--- config.mk ---
export PLATFORM = asap7
export DESIGN_NAME = timer_countdown
export DESIGN_NICKNAME = d
export VERILOG_FILES = /design/src/rtl/timer_countdown.sv
export SDC_FILE = /design/constraint.sdc
export NUM_CORES = 1
export LEC_CHECK = 0
export ABC_AREA = 1
export BUFFER_PORTS_ARGS = -buffer_cell BUFx2_ASAP7_75t_R
export CORE_ASPECT_RATIO = 1.1
export CORE_MARGIN = 1
export CORE_UTILIZATION = 26
export CORNER = WC
export CTS_BUF_LIST = BUFx8_ASAP7_75t_R
export DETAILED_ROUTE_END_ITERATION = 8
export MAX_ROUTING_LAYER = M5
export PLACE_DENSITY = 0.46
export RECOVER_POWER = 25
export SKIP_CTS_REPAIR_TIMING = 1
export SLEW_MARGIN = 20
export SYNTH_ARGS = -nofsm -noshare
export SYNTH_HDL_FRONTEND = slang
export SYNTH_SLANG_ARGS = --single-unit
--- constraint.sdc ---
# times in ps, capacitances in fF
create_clock -name clk -period 485 [get_ports clk]
set_input_delay 0 -clock clk [delete_from_list [all_inputs] [get_ports clk]]
set_output_delay 0 -clock clk [all_outputs]
set_load 10 [all_outputs]
--- src/rtl/timer_countdown.sv ---
// Four-digit BCD MM:SS countdown timer fed by keypad digit strobes and a 1 Hz tick.
// Input edges act on the same clock they are sampled; outputs are purely registered.
module timer_countdown (
  input  logic       clk,
  input  logic       clearn,
  input  logic [3:0] d,
  input  logic       loadn,
  input  logic       pgt_1Hz,
  input  logic       startn,
  input  logic       stopn,
  output logic [3:0] min_tens,
  output logic [3:0] min_ones,
  output logic [3:0] sec_tens,
  output logic [3:0] sec_ones,
  output logic       running,
  output logic       done
);

  localparam logic [1:0] ST_IDLE  = 2'd0;
  localparam logic [1:0] ST_RUN   = 2'd1;
  localparam logic [1:0] ST_PAUSE = 2'd2;
  localparam logic [1:0] ST_DONE  = 2'd3;

  logic [1:0] r_state;
  logic [3:0] r_mt, r_mo, r_st, r_so;
  logic       r_loadn_q, r_startn_q, r_stopn_q, r_pgt_q;

  logic       w_load_ev, w_start_ev, w_stop_ev, w_tick_ev;
  logic       w_d_ok, w_time_zero, w_dec_zero;
  logic [3:0] w_dec_mt, w_dec_mo, w_dec_st, w_dec_so;

  assign w_load_ev   = r_loadn_q  & ~loadn;
  assign w_start_ev  = r_startn_q & ~startn;
  assign w_stop_ev   = r_stopn_q  & ~stopn;
  assign w_tick_ev   = ~r_pgt_q   & pgt_1Hz;
  assign w_d_ok      = (d <= 4'd9);
  assign w_time_zero = ({r_mt, r_mo, r_st, r_so} == 16'h0000);

  // Only a borrow reloads sec_tens to 5, so keyed values 6-9 count down as-is.
  always_comb begin
    w_dec_mt = r_mt;
    w_dec_mo = r_mo;
    w_dec_st = r_st;
    w_dec_so = r_so;
    if (r_so != 4'd0) begin
      w_dec_so = r_so - 4'd1;
    end else begin
      w_dec_so = 4'd9;
      if (r_st != 4'd0) begin
        w_dec_st = r_st - 4'd1;
      end else begin
        w_dec_st = 4'd5;
        if (r_mo != 4'd0) begin
          w_dec_mo = r_mo - 4'd1;
        end else begin
          w_dec_mo = 4'd9;
          w_dec_mt = r_mt - 4'd1;
        end
      end
    end
    w_dec_zero = ({w_dec_mt, w_dec_mo, w_dec_st, w_dec_so} == 16'h0000);
  end

  always_ff @(posedge clk or negedge clearn) begin
    if (!clearn) begin
      r_loadn_q  <= 1'b1;
      r_startn_q <= 1'b1;
      r_stopn_q  <= 1'b1;
      r_pgt_q    <= 1'b0;
    end else begin
      r_loadn_q  <= loadn;
      r_startn_q <= startn;
      r_stopn_q  <= stopn;
      r_pgt_q    <= pgt_1Hz;
    end
  end

  // Event priority on any one edge: stop, then start, then tick, then load.
  always_ff @(posedge clk or negedge clearn) begin
    if (!clearn) begin
      r_state <= ST_IDLE;
      r_mt    <= 4'd0;
      r_mo    <= 4'd0;
      r_st    <= 4'd0;
      r_so    <= 4'd0;
    end else begin
      case (r_state)
        ST_IDLE: begin
          if (w_stop_ev) begin
            {r_mt, r_mo, r_st, r_so} <= 16'h0000;
          end else if (w_start_ev) begin
            if (!w_time_zero) r_state <= ST_RUN;
          end else if (w_load_ev && w_d_ok) begin
            {r_mt, r_mo, r_st, r_so} <= {r_mo, r_st, r_so, d};
          end
        end
        ST_RUN: begin
          if (w_stop_ev) begin
            r_state <= ST_PAUSE;
          end else if (w_tick_ev) begin
            {r_mt, r_mo, r_st, r_so} <= {w_dec_mt, w_dec_mo, w_dec_st, w_dec_so};
            if (w_dec_zero) r_state <= ST_DONE;
          end
        end
        ST_PAUSE: begin
          if (w_stop_ev) begin
            {r_mt, r_mo, r_st, r_so} <= 16'h0000;
            r_state <= ST_IDLE;
          end else if (w_start_ev) begin
            r_state <= ST_RUN;
          end
        end
        default: begin
          if (w_stop_ev) begin
            r_state <= ST_IDLE;
          end else if (!w_start_ev && w_load_ev && w_d_ok) begin
            {r_mt, r_mo, r_st, r_so} <= {12'h000, d};
            r_state <= ST_IDLE;
          end
        end
      endcase
    end
  end

  assign min_tens = r_mt;
  assign min_ones = r_mo;
  assign sec_tens = r_st;
  assign sec_ones = r_so;
  assign running  = (r_state == ST_RUN);
  assign done     = (r_state == ST_DONE);

endmodule

--- asap7_excerpts/config.mk ---
# Excerpt of asap7/config.mk
# The design's config.mk overrides what is set with ?=.
export DONT_USE_CELLS          = *x1p*_ASAP7* *xp*_ASAP7*
export DONT_USE_CELLS          += SDF* ICG*
export IO_PLACER_H             ?= M4
export IO_PLACER_V             ?= M5
export PLACE_DENSITY ?= 0.60
export MIN_ROUTING_LAYER       ?= M2
export MIN_CLK_ROUTING_LAYER   ?= M4
export MAX_ROUTING_LAYER       ?= M7
--- asap7_excerpts/tech.lef ---
# Excerpt of asap7/lef/asap7_tech_1x_201209.lef
LAYER M1
  TYPE ROUTING ;
  DIRECTION VERTICAL ;
  PITCH 0.036 ;
  WIDTH 0.018 ;
END M1
LAYER M2
  TYPE ROUTING ;
  DIRECTION HORIZONTAL ;
  WIDTH 0.018 ;
  PITCH 0.045 0.036 ;
END M2
LAYER M3
  TYPE ROUTING ;
  DIRECTION VERTICAL ;
  PITCH 0.036 ;
  WIDTH 0.018 ;
END M3
LAYER M4
  TYPE ROUTING ;
  DIRECTION HORIZONTAL ;
  PITCH 0.048 ;
  WIDTH 0.024 ;
END M4
LAYER M5
  TYPE ROUTING ;
  DIRECTION VERTICAL ;
  PITCH 0.048 ;
  WIDTH 0.024 ;
END M5
LAYER M6
  TYPE ROUTING ;
  DIRECTION HORIZONTAL ;
  PITCH 0.064 ;
  WIDTH 0.032 ;
END M6
LAYER M7
  TYPE ROUTING ;
  DIRECTION VERTICAL ;
  PITCH 0.064 ;
  WIDTH 0.032 ;
  TYPE ROUTING ;
  DIRECTION VERTICAL ;
END M7
# Excerpt of asap7/lef/asap7sc7p5t_28_R_1x_220121a.lef
SITE asap7sc7p5t
  CLASS CORE ;
  SIZE 0.054 BY 0.270 ;
END asap7sc7p5t
--- asap7_excerpts/setRC.tcl ---
# Excerpt of asap7/setRC.tcl
# Resistance in kohm and capacitance in fF, per um of wire. Final timing uses extracted values instead.
set_layer_rc -layer M2 -resistance 4.62311E-02 -capacitance 1.84542E-01
set_layer_rc -layer M3 -resistance 3.63251E-02 -capacitance 1.53955E-01
set_layer_rc -layer M4 -resistance 2.03083E-02 -capacitance 1.89434E-01
set_layer_rc -layer M5 -resistance 1.93005E-02 -capacitance 1.71593E-01
set_layer_rc -layer M6 -resistance 1.18619E-02 -capacitance 1.76146E-01
set_layer_rc -layer M7 -resistance 1.25311E-02 -capacitance 1.47030E-01
set_wire_rc -signal -resistance 3.23151E-02 -capacitance 1.73323E-01
set_wire_rc -clock -resistance 5.13971E-02 -capacitance 1.44549E-01
--- asap7_excerpts/cells.lib ---
/* An excerpt, not the whole library; the values are those that the flow read. It holds, for a
   selection of cell families, the type with the most total area after synthesis of run 1. Some
   cells of the worst setup path after layout of run 1 are included. Delay tables are given for some
   arcs of that path, cut to the rows and columns near its slews and loads. All files have the units
   and conditions of the first. Everything else is left out. */
/* asap7/lib/NLDM/asap7sc7p5t_AO_RVT_SS_nldm_211120.lib.gz */
library (asap7sc7p5t_AO_RVT_SS_nldm_211120) {
  delay_model : table_lookup;
  capacitive_load_unit (1,ff);
  leakage_power_unit : "1pW";
  time_unit : "1ps";
  voltage_unit : "1V";
  input_threshold_pct_fall : 50;
  input_threshold_pct_rise : 50;
  nom_temperature : 100;
  nom_voltage : 0.63;
  output_threshold_pct_fall : 50;
  output_threshold_pct_rise : 50;
  slew_lower_threshold_pct_fall : 10;
  slew_lower_threshold_pct_rise : 10;
  slew_upper_threshold_pct_fall : 90;
  slew_upper_threshold_pct_rise : 90;
  operating_conditions (PVT_0P63V_100C) {
    process : 1;
    temperature : 100;
    voltage : 0.63;
  }
  lu_table_template (delay_template_7x7_x1) {
    variable_1 : input_net_transition;
    variable_2 : total_output_net_capacitance;
  }
  cell (AO21x1_ASAP7_75t_R) {
    area : 0.08748;
    leakage_power () {
      value : 1595.57;
    }
    pin (Y) {
      direction : output;
      function : "(A1 * A2) + (B)";
    }
    pin (A1) {
      direction : input;
      capacitance : 0.514506;
    }
    pin (A2) {
      direction : input;
      capacitance : 0.528252;
    }
    pin (B) {
      direction : input;
      capacitance : 0.529141;
    }
  }
  cell (AOI21x1_ASAP7_75t_R) {
    area : 0.11664;
    pin (Y) {
      direction : output;
      function : "(!A1 * !B) + (!A2 * !B)";
      timing () {
        related_pin : "A1";
        timing_sense : negative_unate;
        timing_type : combinational;
        cell_rise (delay_template_7x7_x1) {
          index_1 ("20, 40, 80, 160");
          index_2 ("1.44, 2.88, 5.76");
          values ( \
            "22.9073, 32.2839, 50.7573", \
            "27.2015, 37.0366, 55.6323", \
            "33.3225, 45.2268, 65.6688", \
            "41.392, 56.5063, 81.243" \
          );
        }
      }
    }
    pin (A1) {
      direction : input;
      capacitance : 1.02945;
    }
    pin (A2) {
      direction : input;
      capacitance : 0.885352;
    }
    pin (B) {
      direction : input;
      capacitance : 1.06635;
    }
  }
}
/* asap7/lib/NLDM/asap7sc7p5t_INVBUF_RVT_SS_nldm_220122.lib.gz */
library (asap7sc7p5t_INVBUF_RVT_SS_nldm_211120) {
  cell (INVx1_ASAP7_75t_R) {
    area : 0.04374;
    leakage_power () {
      value : 707.158;
    }
    pin (Y) {
      direction : output;
      function : "!A";
    }
    pin (A) {
      direction : input;
      capacitance : 0.578766;
    }
  }
}
/* asap7/lib/NLDM/asap7sc7p5t_OA_RVT_SS_nldm_211120.lib.gz */
library (asap7sc7p5t_OA_RVT_SS_nldm_211120) {
  lu_table_template (delay_template_7x7_x1) {
    variable_1 : input_net_transition;
    variable_2 : total_output_net_capacitance;
  }
  cell (OAI21x1_ASAP7_75t_R) {
    area : 0.11664;
    leakage_power () {
      value : 1909.21;
    }
    pin (Y) {
      direction : output;
      function : "(!A1 * !A2) + (!B)";
      timing () {
        related_pin : "A2";
        timing_sense : negative_unate;
        timing_type : combinational;
        cell_fall (delay_template_7x7_x1) {
          index_1 ("10, 20, 40");
          index_2 ("0.72, 1.44, 2.88, 5.76");
          values ( \
            "12.3579, 15.5577, 21.8697, 34.47", \
            "14.9205, 18.25, 24.5321, 37.1609", \
            "18.8855, 22.7291, 29.7873, 42.5537" \
          );
        }
      }
    }
    pin (A1) {
      direction : input;
      capacitance : 1.02824;
    }
    pin (A2) {
      direction : input;
      capacitance : 0.874367;
    }
    pin (B) {
      direction : input;
      capacitance : 1.16756;
    }
  }
}
/* asap7/lib/NLDM/asap7sc7p5t_SEQ_RVT_SS_nldm_220123.lib */
library (asap7sc7p5t_SEQ_RVT_SS_nldm_220123) {
  cell (DFFASRHQNx1_ASAP7_75t_R) {
    area : 0.37908;
    leakage_power () {
      value : 4004.39;
    }
    pin (QN) {
      direction : output;
      function : "IQN";
    }
    pin (CLK) {
      direction : input;
      capacitance : 0.433982;
    }
    pin (D) {
      direction : input;
      capacitance : 0.527811;
    }
    pin (RESETN) {
      direction : input;
      capacitance : 0.704025;
    }
    pin (SETN) {
      direction : input;
      capacitance : 1.02641;
    }
    ff (IQN,IQNN) {
      clear : "!SETN";
      clocked_on : "CLK";
      next_state : "!D";
      preset : "!RESETN";
    }
  }
}
/* asap7/lib/NLDM/asap7sc7p5t_SIMPLE_RVT_SS_nldm_211120.lib.gz */
library (asap7sc7p5t_SIMPLE_RVT_SS_nldm_211120) {
  lu_table_template (delay_template_7x7_x1) {
    variable_1 : input_net_transition;
    variable_2 : total_output_net_capacitance;
  }
  cell (NAND2x2_ASAP7_75t_R) {
    area : 0.1458;
    leakage_power () {
      value : 2039.79;
    }
    pin (Y) {
      direction : output;
      function : "(!A) + (!B)";
      timing () {
        related_pin : "A";
        timing_sense : negative_unate;
        timing_type : combinational;
        cell_rise (delay_template_7x7_x1) {
          index_1 ("20, 40, 80");
          index_2 ("2.88, 5.76, 11.52");
          values ( \
            "24.9434, 34.3372, 53.0471", \
            "32.4294, 42.0363, 60.6491", \
            "43.7543, 56.1302, 75.4847" \
          );
        }
      }
    }
    pin (A) {
      direction : input;
      capacitance : 1.79122;
    }
    pin (B) {
      direction : input;
      capacitance : 1.91095;
    }
  }
  cell (NOR2x2_ASAP7_75t_R) {
    area : 0.1458;
    pin (Y) {
      direction : output;
      function : "(!A * !B)";
      timing () {
        related_pin : "A";
        timing_sense : negative_unate;
        timing_type : combinational;
        cell_fall (delay_template_7x7_x1) {
          index_1 ("40, 80");
          index_2 ("2.88, 5.76");
          values ( \
            "28.217, 35.8655", \
            "38.6908, 49.063" \
          );
        }
      }
    }
    pin (A) {
      direction : input;
      capacitance : 1.81013;
    }
    pin (B) {
      direction : input;
      capacitance : 1.92722;
    }
  }
}
# Use of the excerpt's cells after synthesis of run 1

Cells by type:

| cell type        | count | total area (um^2) |
|---|---|---|
| DFFASRHQNx1      | 22    | 8.340 |
| AO21x1           | 22    | 1.925 |
| OAI21x1          | 14    | 1.633 |
| INVx1            | 29    | 1.268 |
| NAND2x2          | 8     | 1.166 |
| AOI21x1          | 7     | 0.816 |
| NOR2x2           | 3     | 0.437 |
| other types (23) | 91    | 9.054 |
| total            | 196   | 24.640 |

# Slew, load and delay along the final worst setup path of run 1

Loads are pin plus wire capacitance. Wire resistance can move a delay away from a plain table lookup.

Kind: reg-to-reg
Launch clock arrival: 64.6 ps

Arc by arc:

| cell type   | pins    | edge in and out | wire delay to the input (ps) | slew at the input (ps) | output load (fF) | cell delay (ps) |
|---|---|---|---|---|---|---|
| DFFASRHQNx1 | CLK->QN | rise->fall      | 0.0                          | 26.0                   | 2.34             | 106.1 |
| NAND2x2     | A->Y    | fall->rise      | 0.2                          | 55.1                   | 3.92             | 40.5 |
| NOR2x2      | A->Y    | rise->fall      | 0.3                          | 46.8                   | 3.63             | 32.0 |
| NAND2x2     | A->Y    | fall->rise      | 0.4                          | 32.8                   | 6.77             | 42.2 |
| BUFx6f      | A->Y    | rise->rise      | 0.3                          | 61.4                   | 2.01             | 36.5 |
| OAI21x1     | A2->Y   | rise->fall      | 0.2                          | 13.1                   | 1.32             | 15.8 |
| OAI21x1     | B->Y    | fall->rise      | 0.1                          | 37.8                   | 1.79             | 22.4 |
| NOR2x1      | A->Y    | rise->fall      | 0.1                          | 39.3                   | 1.38             | 27.6 |
| NAND2x1     | A->Y    | fall->rise      | 0.2                          | 26.8                   | 0.93             | 24.1 |
| OAI21x1     | A2->Y   | rise->fall      | 0.1                          | 26.2                   | 1.69             | 20.7 |
| AOI21x1     | A1->Y   | fall->rise      | 0.2                          | 43.7                   | 1.46             | 27.9 |
| OAI21x1     | A2->Y   | rise->fall      | 0.1                          | 38.4                   | 1.28             | 21.5 |
| OAI21x1     | B->Y    | fall->rise      | 0.1                          | 23.4                   | 0.58             | 13.2 |

Arrival time: 497.3 ps
Data required time: 517.7 ps
Setup slack: 20.4 ps

==> results.cfg, run 1 <==
[placement]
portBuffers = 27
place_hpwl_um = 456
placed_area_sq_um = 30.8
gp_congestion = 0.567

[floorplan]
pin_count = 28
num_rows = 37
fp.coreArea_sq_um = 92.2
die_area_sq_um = 138
die_y_um = 12.2
die_width_um = 11.3
initial_utilization_pct = 26.7

[worst_setup_path]
worstSetupEndpointType = register
required_ps = 518
r2r-end = r_state[1]
arrival_ps = 497
ff2ff_setup_slack_ps = 20
reg2reg_depth = 12
r2r_start = sec_tens[1]
cp-start-kind = register
path_class = reg2reg
critPathMaxFanout = 6

[timing]
finalCriticalPeriod_ps = 465
setup_viol = 0
period_share_pct = 95.8
slew_violations = 0
finalHoldWorstSlack_ps = -3.68
worstMarginPinSlew_ps = 140
clock.fmax_mhz = 2150
slew_headroom_pct = 56.3
skew_ps = 3.83
fin_tns_setup_ps = 0
hold_viol = 3
grt_setup_unrepaired = false

[global_route]
grt-ovfl-total = 0
grt_max_degree = 23
grt_pass1_vias = 1807
grt_pass1_wl_um = 913
grtUsageTotal_pct = 6.84

[clock_tree]
cts_tree = done
numCtsBuffers = 3
clk_pin_slew_ps = 26
cts_sinks = 22
clockBufferDepth = 2
cts_root_buf = BUFx8
clk_latency_ps = 65
htree_levels = 1

[synthesis]
synth.distinct_cells = 30
synth_largest_area_cell = DFFASRHQNx1
synth-main-ff-cell = DFFASRHQNx1
syn_area_per_cell_sq_um = 0.126
synthesis.area_sq_um = 24.6
ys_warn_count = 1
yosysSeqAreaShare_pct = 33.8
yosys-top-cells-count = 29 x INVx1, 22 x AO21x1, 22 x DFFASRHQNx1, 14 x OAI21x1, 13 x NOR2x1
synth.most_common_cell = INVx1
synthesis.instances = 196
async_flop_share_pct = 100
synth_top_area_share_pct = 33.8
ys_top_cells_by_area = DFFASRHQNx1 34%, AO21x1 7.8%, OAI21x1 6.6%
ys_ff_latch = 22

[layout]
finalInstanceArea_sq_um = 33.7
syn_to_final_growth_pct = 36.6
diodes = 0
nNetsFinal = 300
drive_gt1_share_pct = 43.3
nFillCells = 480

[power]
max-vdd-ir-drop_uv = 3260
total_leakage_power_nw = 317
pwr_density_cell_mw_per_mm2 = 14000

[drt]
num_vias = 1999
drt_iter0_drc = 39
firstDrtPassIters = 3
wl_um = 595
avgViaCountPerCell = 5.51
drc_errors = 0
wl_per_cell_um = 1.64
antenna_left = 0

[hold_path]
hold_path_class = in2async

[run_status]
failed_checks = hold timing
status = finished with violations

[run]
cap_violations = 0
==> worst max path at each step <==
stage / from / endpoint / slack, ps
2_1_floorplan: sec_ones[0] / r_state[1] / 7
3_3_place_gp: sec_ones[2] / r_state[1] / 11
6_report: sec_tens[1] / r_state[1] / 20
4_1_cts: sec_ones[2] / r_state[1] / 8
5_1_grt: sec_tens[2] / r_state[1] / 0.5
3_5_place_dp: sec_ones[2] / r_state[1] / 8
==> state kept, by name, indices dropped and copies added (netlist names) <==
| name | cells |
|---|---|
| min_ones | 4 |
| min_tens | 4 |
| sec_ones | 4 |
| sec_tens | 4 |
| r_state | 2 |
| r_loadn_q | 1 |
| r_pgt_q | 1 |
| r_startn_q | 1 |
| r_stopn_q | 1 |
==> cells in the final DEF (no fill, tap or decap), types with 2 or more instances in the layout <==
cell	instances
OAI21x1	14
INVx2	4
NAND2x1	11
AOI21x1	7
NOR3x1	2
BUFx3	3
DFFASRHQNx1	22
NOR2x1	12
BUFx8	4
BUFx6f	2
AO21x1	22
TIEHIx1	22
OR3x1	2
AO32x1	10
AND3x1	3
XOR2x2	2
NAND2x2	9
AND2x2	12
BUFx2	71
NOR2x2	4
OA22x2	2
INVx1	29
NAND3x1	3
OA21x2	9
==> report_power, final <==
group | internal, mW | switching (mW) | total (mW) | leakage [nW]
clock network | 0.0219 | 0.0143 | 0.0362 | 13.2
logic | 0.139 | 0.217 | 0.356 | 252
registers | 0.0651 | 0.0146 | 0.0798 | 51.1
==> metrics by stage <==
stage	util [%]	power, mW	cells	hold slack [ps]	setup slack [ps]
after CTS	34.2	0.459	337	-63.4	7.53
after floorplan	-	0.360	217	-42.8	6.83
final	36.5	0.472	363	-3.68	20.4
after global routing	36.5	0.492	363	-0.630	0.520
after global placement	33.4	0.423	333	8.82	10.9
after detailed placement	33.4	0.423	333	9.23	8.36
==> routing by layer <==
metal,wire length [um],GRT usage [%],vias up
M6,0,-,0
M4,39,1.28,13
M5,11,0.995,0
M3,288,10.4,85
M7,0,-,-
M2,256,12.8,1082
M1,-,-,819
==> cells by family after synthesis <==
kind of cell	Yosys count	synth area share, %
buf+inv	41	8.52
other cells	1	0.178
xor+xnor	2	1.30
flops	22	33.8
compound gates	68	29.8
simple gates	61	25.9
fa+ha+maj	1	0.533
==> worst max-delay path: stages, from the launching register on <==
cell and delay [ps]:
DFFASRHQNx1 106, NAND2x2 40, NOR2x2 32, NAND2x2 42, BUFx6f 36, OAI21x1 16
OAI21x1 22, NOR2x1 28, NAND2x1 24, OAI21x1 21, AOI21x1 28, OAI21x1 22
OAI21x1 13
==> layout make-up <==
class | count | area (sq um) | share of cell area, %
tap | 74 | 2.16 | 6.41
timing repair buffer | 76 | 5.73 | 17.0
sequential | 22 | 8.34 | 24.8
inverter | 33 | 1.50 | 4.46
multi-input combinational | 132 | 14.3 | 42.4
clock buffer | 4 | 0.700 | 2.08
tie | 22 | 0.962 | 2.86
(Power assumes the default switching activity.)
==> inputs of run 2 (changes only) <==
- PLACE_DENSITY: 0.46 -> 0.45
- clock period: 485 -> 520 ps (I/O delays scaled with it)
==> results.cfg, run 2 (synthesis gave the netlist of run 1 again) <==
[worst_setup_path]
required_ps = 554
worstSetupEndpointType = register
arrival_ps = 524
critPathMaxFanout = 7
path_class = reg2reg
cp-start-kind = register

[global_route]
grt-ovfl-total = 0
grt_pass1_wl_um = 907
grtUsageTotal_pct = 6.77
grt_max_degree = 23
grt_pass1_vias = 1872

[clock_tree]
cts_tree = done
cts_root_buf = BUFx8
clk_pin_slew_ps = 26
numCtsBuffers = 3
cts_sinks = 22
clk_latency_ps = 65
clockBufferDepth = 2
htree_levels = 1

[floorplan]
pin_count = 28
die_width_um = 11.3
fp.coreArea_sq_um = 92.2
initial_utilization_pct = 26.7
die_y_um = 12.2
die_area_sq_um = 138
num_rows = 37

[placement]
dp_cells = 323
gp_congestion = 0.588
place_hpwl_um = 449
portBuffers = 27

[timing]
setup_viol = 0
skew_ps = 3.05
hold_viol = 0
slew_headroom_pct = 56.5
clock.fmax_mhz = 2040
worstMarginPinSlew_ps = 139
slew_violations = 0
finalHoldWorstSlack_ps = 1.96
period_share_pct = 94.1
grt_setup_unrepaired = false
fin_tns_setup_ps = 0
finalCriticalPeriod_ps = 490

[layout]
nNetsFinal = 283
layout_common_cells = 58 x BUFx2, 29 x INVx1, 22 x AO21x1, 22 x DFFASRHQNx1, 22 x TIEHIx1
diodes = 0
syn_to_final_growth_pct = 30.7
layout_commonest_cell = BUFx2
drive_gt1_share_pct = 39.0
final_cells = 346

[power]
p_clk_share_pct = 8.0
swShare_pct = 53.5
p_int_uw = 195
max-vdd-ir-drop_uv = 2810
seqPwrFrac_pct = 18.7
total_leakage_power_nw = 291
p_comb_share_pct = 73.3
pwr_density_cell_mw_per_mm2 = 13000
power_switching_uw = 224

[run_status]
status = completed

[hold_path]
hold_path_class = in2reg

[drt]
drc_errors = 0
wl_m4_um = 39
wl_m2_um = 243
dr_wl_m3_um = 285
num_vias = 1966
avgViaCountPerCell = 5.68
wl_per_cell_um = 1.68
firstDrtPassIters = 4
drt_iter0_drc = 16
wl_um = 581
antenna_left = 0

[run]
cap_violations = 0
[run 2: changes by cell type in the layout (fill, tap and decap cells not counted), sizes merged]
cell  change
BUF      -17
[run 2: per-layer routing]
metal | part of all wire [%] | GRT usage [%]
M2 | 42 | 12.4
M3 | 49 | 10.5
M4 | 6.7 | 1.40
M5 | 2.1 | 0.964
M6 | 0 | -
M7 | 0 | -
[run 2: area by class of cell]
cell class | count | area (sq um)
fillers | 492 | 60.1
multi-input cells | 132 | 14.2
flip-flops and latches | 22 | 8.34
repair buffers | 59 | 4.37
well taps | 74 | 2.16
inverters | 33 | 1.50
tie cells | 22 | 0.962
clock buffers | 4 | 0.700
[run 2: power groups by stage]
| stage | clock [mW] | sequential, mW | combinational [mW] |
|---|---|---|---|
| 2_1_floorplan | 0 | 0.0804 | 0.255 |
| 3_3_place_gp | 0 | 0.0794 | 0.308 |
| 3_5_place_dp | 0 | 0.0793 | 0.307 |
| 4_1_cts | 0.0342 | 0.0784 | 0.308 |
| 5_1_grt | 0.0356 | 0.0797 | 0.322 |
| 6_report | 0.0337 | 0.0783 | 0.308 |
[run 2: final timing paths]
path / startpoint / to / slack [ps] / cells after the start
hold / removal: d[2] / sec_ones[2] / 2 / 3
hold reg to reg: min_tens[1] / min_tens[1] / 118 / 2
max in group asynchronous: clearn / sec_tens[3] / 436 / 5
min in group asynchronous: clearn / r_stopn_q / 20 / 5
setup reg to reg: sec_tens[1] / r_state[1] / 30 / 12
setup / recovery: sec_tens[1] / r_state[1] / 30 / 12
[run 2: per-stage QoR]
stage / area, sq um / setup WS, ps / power [mW] / util [%]
final: 32.2 / 30.4 / 0.420 / 34.9
after global routing: 32.2 / 4.30 / 0.437 / 34.9
after CTS: 30.8 / 27.7 / 0.421 / 33.4
after detailed placement: 30.1 / 29.3 / 0.386 / 32.6
after global placement: 30.1 / 30.0 / 0.388 / 32.6
after floorplan: 25.6 / 6.23 / 0.335 / -
[run 2: critical path, stage by stage, from the launching register on]
cell         delay [ps]
DFFASRHQNx1         121
NAND2x2              44
NOR2x2               34
NAND2x2              45
NOR2x2               38
INVx2                17
NAND2x1              19
AOI21x1              25
NAND2x1              18
OAI21x1              25
AND2x2               36
OAI21x1              15
OAI21x1              19
==> inputs of run 3 (changes only) <==
- CORE_MARGIN: 1 -> 1.5
- CORE_UTILIZATION: 26 -> 45
- PLACE_DENSITY: 0.45 -> 0.67
==> results.cfg, run 3 (synthesis gave the netlist of run 1 again) <==
[timing]
slew_violations = 0
finalHoldWorstSlack_ps = 0.647
setup_slack_ps = 31.4
grt_setup_unrepaired = false
worstMarginPinSlew_ps = 153
finalCriticalPeriod_ps = 489
period_share_pct = 94.0
clock.fmax_mhz = 2050
skew_ps = 3.97
fin_tns_setup_ps = 0
slew_headroom_pct = 52.2
setup_viol = 0
hold_viol = 0

[worst_setup_path]
crit_slowest_cell = DFFASRHQNx1
cp.buffers_inverters = 0
path_class = reg2reg
r2r_start = sec_ones[2]
max_stage_delay_ps = 113
reg2reg_depth = 11
critPathLaunch = sec_ones[2]
worst-path-stages = 11
required_ps = 557
cp-start-kind = register
worstSetupEndpointType = register
arrival_ps = 525
r2r-end = r_state[1]
critPathMaxFanout = 7
worstPathCellList = NAND2x2, NOR2x2, NAND2x2, NOR2x1, XOR2x2, NOR2x1, NAND2x1, OAI21x1, AOI21x1, OAI21x1, OAI21x1
path_delay_family = simple AND/OR/NAND/NOR gates
cp_common_cell = OAI21x1
worstSetupEndpoint = r_state[1]
ff2ff_setup_slack_ps = 31

[run_status]
status = completed

[layout]
syn_to_final_growth_pct = 27.6
final_cells = 326
drive_gt1_share_pct = 38.5
layout_common_cells = 55 x BUFx2, 29 x INVx1, 22 x AO21x1, 22 x DFFASRHQNx1, 22 x TIEHIx1
diodes = 0
layout_commonest_cell = BUFx2
final_core_util_pct = 59.2
nNetsFinal = 281

[placement]
portBuffers = 27
place_hpwl_um = 418
dpl_worst_slack_ps = 30.8
gp_congestion = 0.550
dp_cells = 303

[drt]
avgViaCountPerCell = 6.23
wl_per_cell_um = 1.65
antenna_left = 0
drt_iter0_drc = 33
wl_um = 539
firstDrtPassIters = 4
num_vias = 2032
drc_errors = 0

[global_route]
grtUsageTotal_pct = 8.02
grt-ovfl-total = 0
grt_pass1_vias = 1855
grt_pass1_wl_um = 861
grt_max_degree = 23

[clock_tree]
clockBufferDepth = 2
clk_latency_ps = 66
cts_root_buf = BUFx8
numCtsBuffers = 3
htree_levels = 1
cts_sinks = 22
clk_pin_slew_ps = 27
cts_tree = done

[floorplan]
num_rows = 28
die_width_um = 10.1
pin_count = 28
die_area_sq_um = 108
fp.coreArea_sq_um = 53.1
die_y_um = 10.8
initial_utilization_pct = 46.4

[power]
max-vdd-ir-drop_uv = 2510
pwr_density_cell_mw_per_mm2 = 13100
total_leakage_power_nw = 287

[hold_path]
hold_path_class = in2reg

[run]
cap_violations = 0
run 3: cell count changes in the layout (fill, tap and decap cells not counted), sizes merged:
cell | previous run | this run
BUF | 63 | 60
INV | 33 | 34
run 3: layout make-up:
type | instances | area (sq um)
fill | 331 | 21.6
multi-input combinational | 132 | 14.2
sequential | 22 | 8.34
timing repair buffer | 57 | 4.24
tap | 56 | 1.63
inverter | 33 | 1.50
tie | 22 | 0.962
clock buffer | 3 | 0.525
clock inverter | 1 | 0.0729
run 3: how the worst min path moves through the flow:
stage,slack [ps],end,start,cells past startpoint
4_1_cts,-65,r_stopn_q,stopn,1
3_3_place_gp,8,r_stopn_q,stopn,1
2_1_floorplan,-43,r_loadn_q,clearn,0
3_5_place_dp,8,r_stopn_q,stopn,1
6_report,0.6,sec_ones[1],d[1],3
5_1_grt,0.5,sec_ones[1],d[1],3
run 3: report_power, final:
part / leakage (nW) / total (mW) / internal, mW / switching [mW]
clock: 11.0 / 0.0297 / 0.0160 / 0.0137
sequential: 51.1 / 0.0789 / 0.0607 / 0.0181
combinational: 225 / 0.304 / 0.113 / 0.191
total: 287 / 0.412 / 0.190 / 0.222
run 3: tightest hold or removal path, delay by kind of cell:
| family | cells | cell delay, ps |
|---|---|---|
| buf+inv | 1 | 24 |
| compound gates | 2 | 66 |
run 3: stage by stage:
step	instance area (sq um)	power [mW]
after global routing	31.4	0.428
after global placement	29.5	0.382
after CTS	30.0	0.412
after floorplan	25.6	0.335
final	31.4	0.412
after detailed placement	29.5	0.382
run 3: layer usage:
| metal | vias to the layer above | wire [um] | share of wire (%) | global-route usage (%) |
|---|---|---|---|---|
| M6 | 0 | 0 | 0 | - |
| M2 | 1118 | 197 | 37 | 13.6 |
| M4 | 25 | 37 | 6.9 | 1.25 |
| M5 | 0 | 24 | 4.5 | 2.22 |
| M3 | 108 | 280 | 52 | 12.7 |
| M7 | - | 0 | 0 | - |
| M1 | 781 | - | - | - |
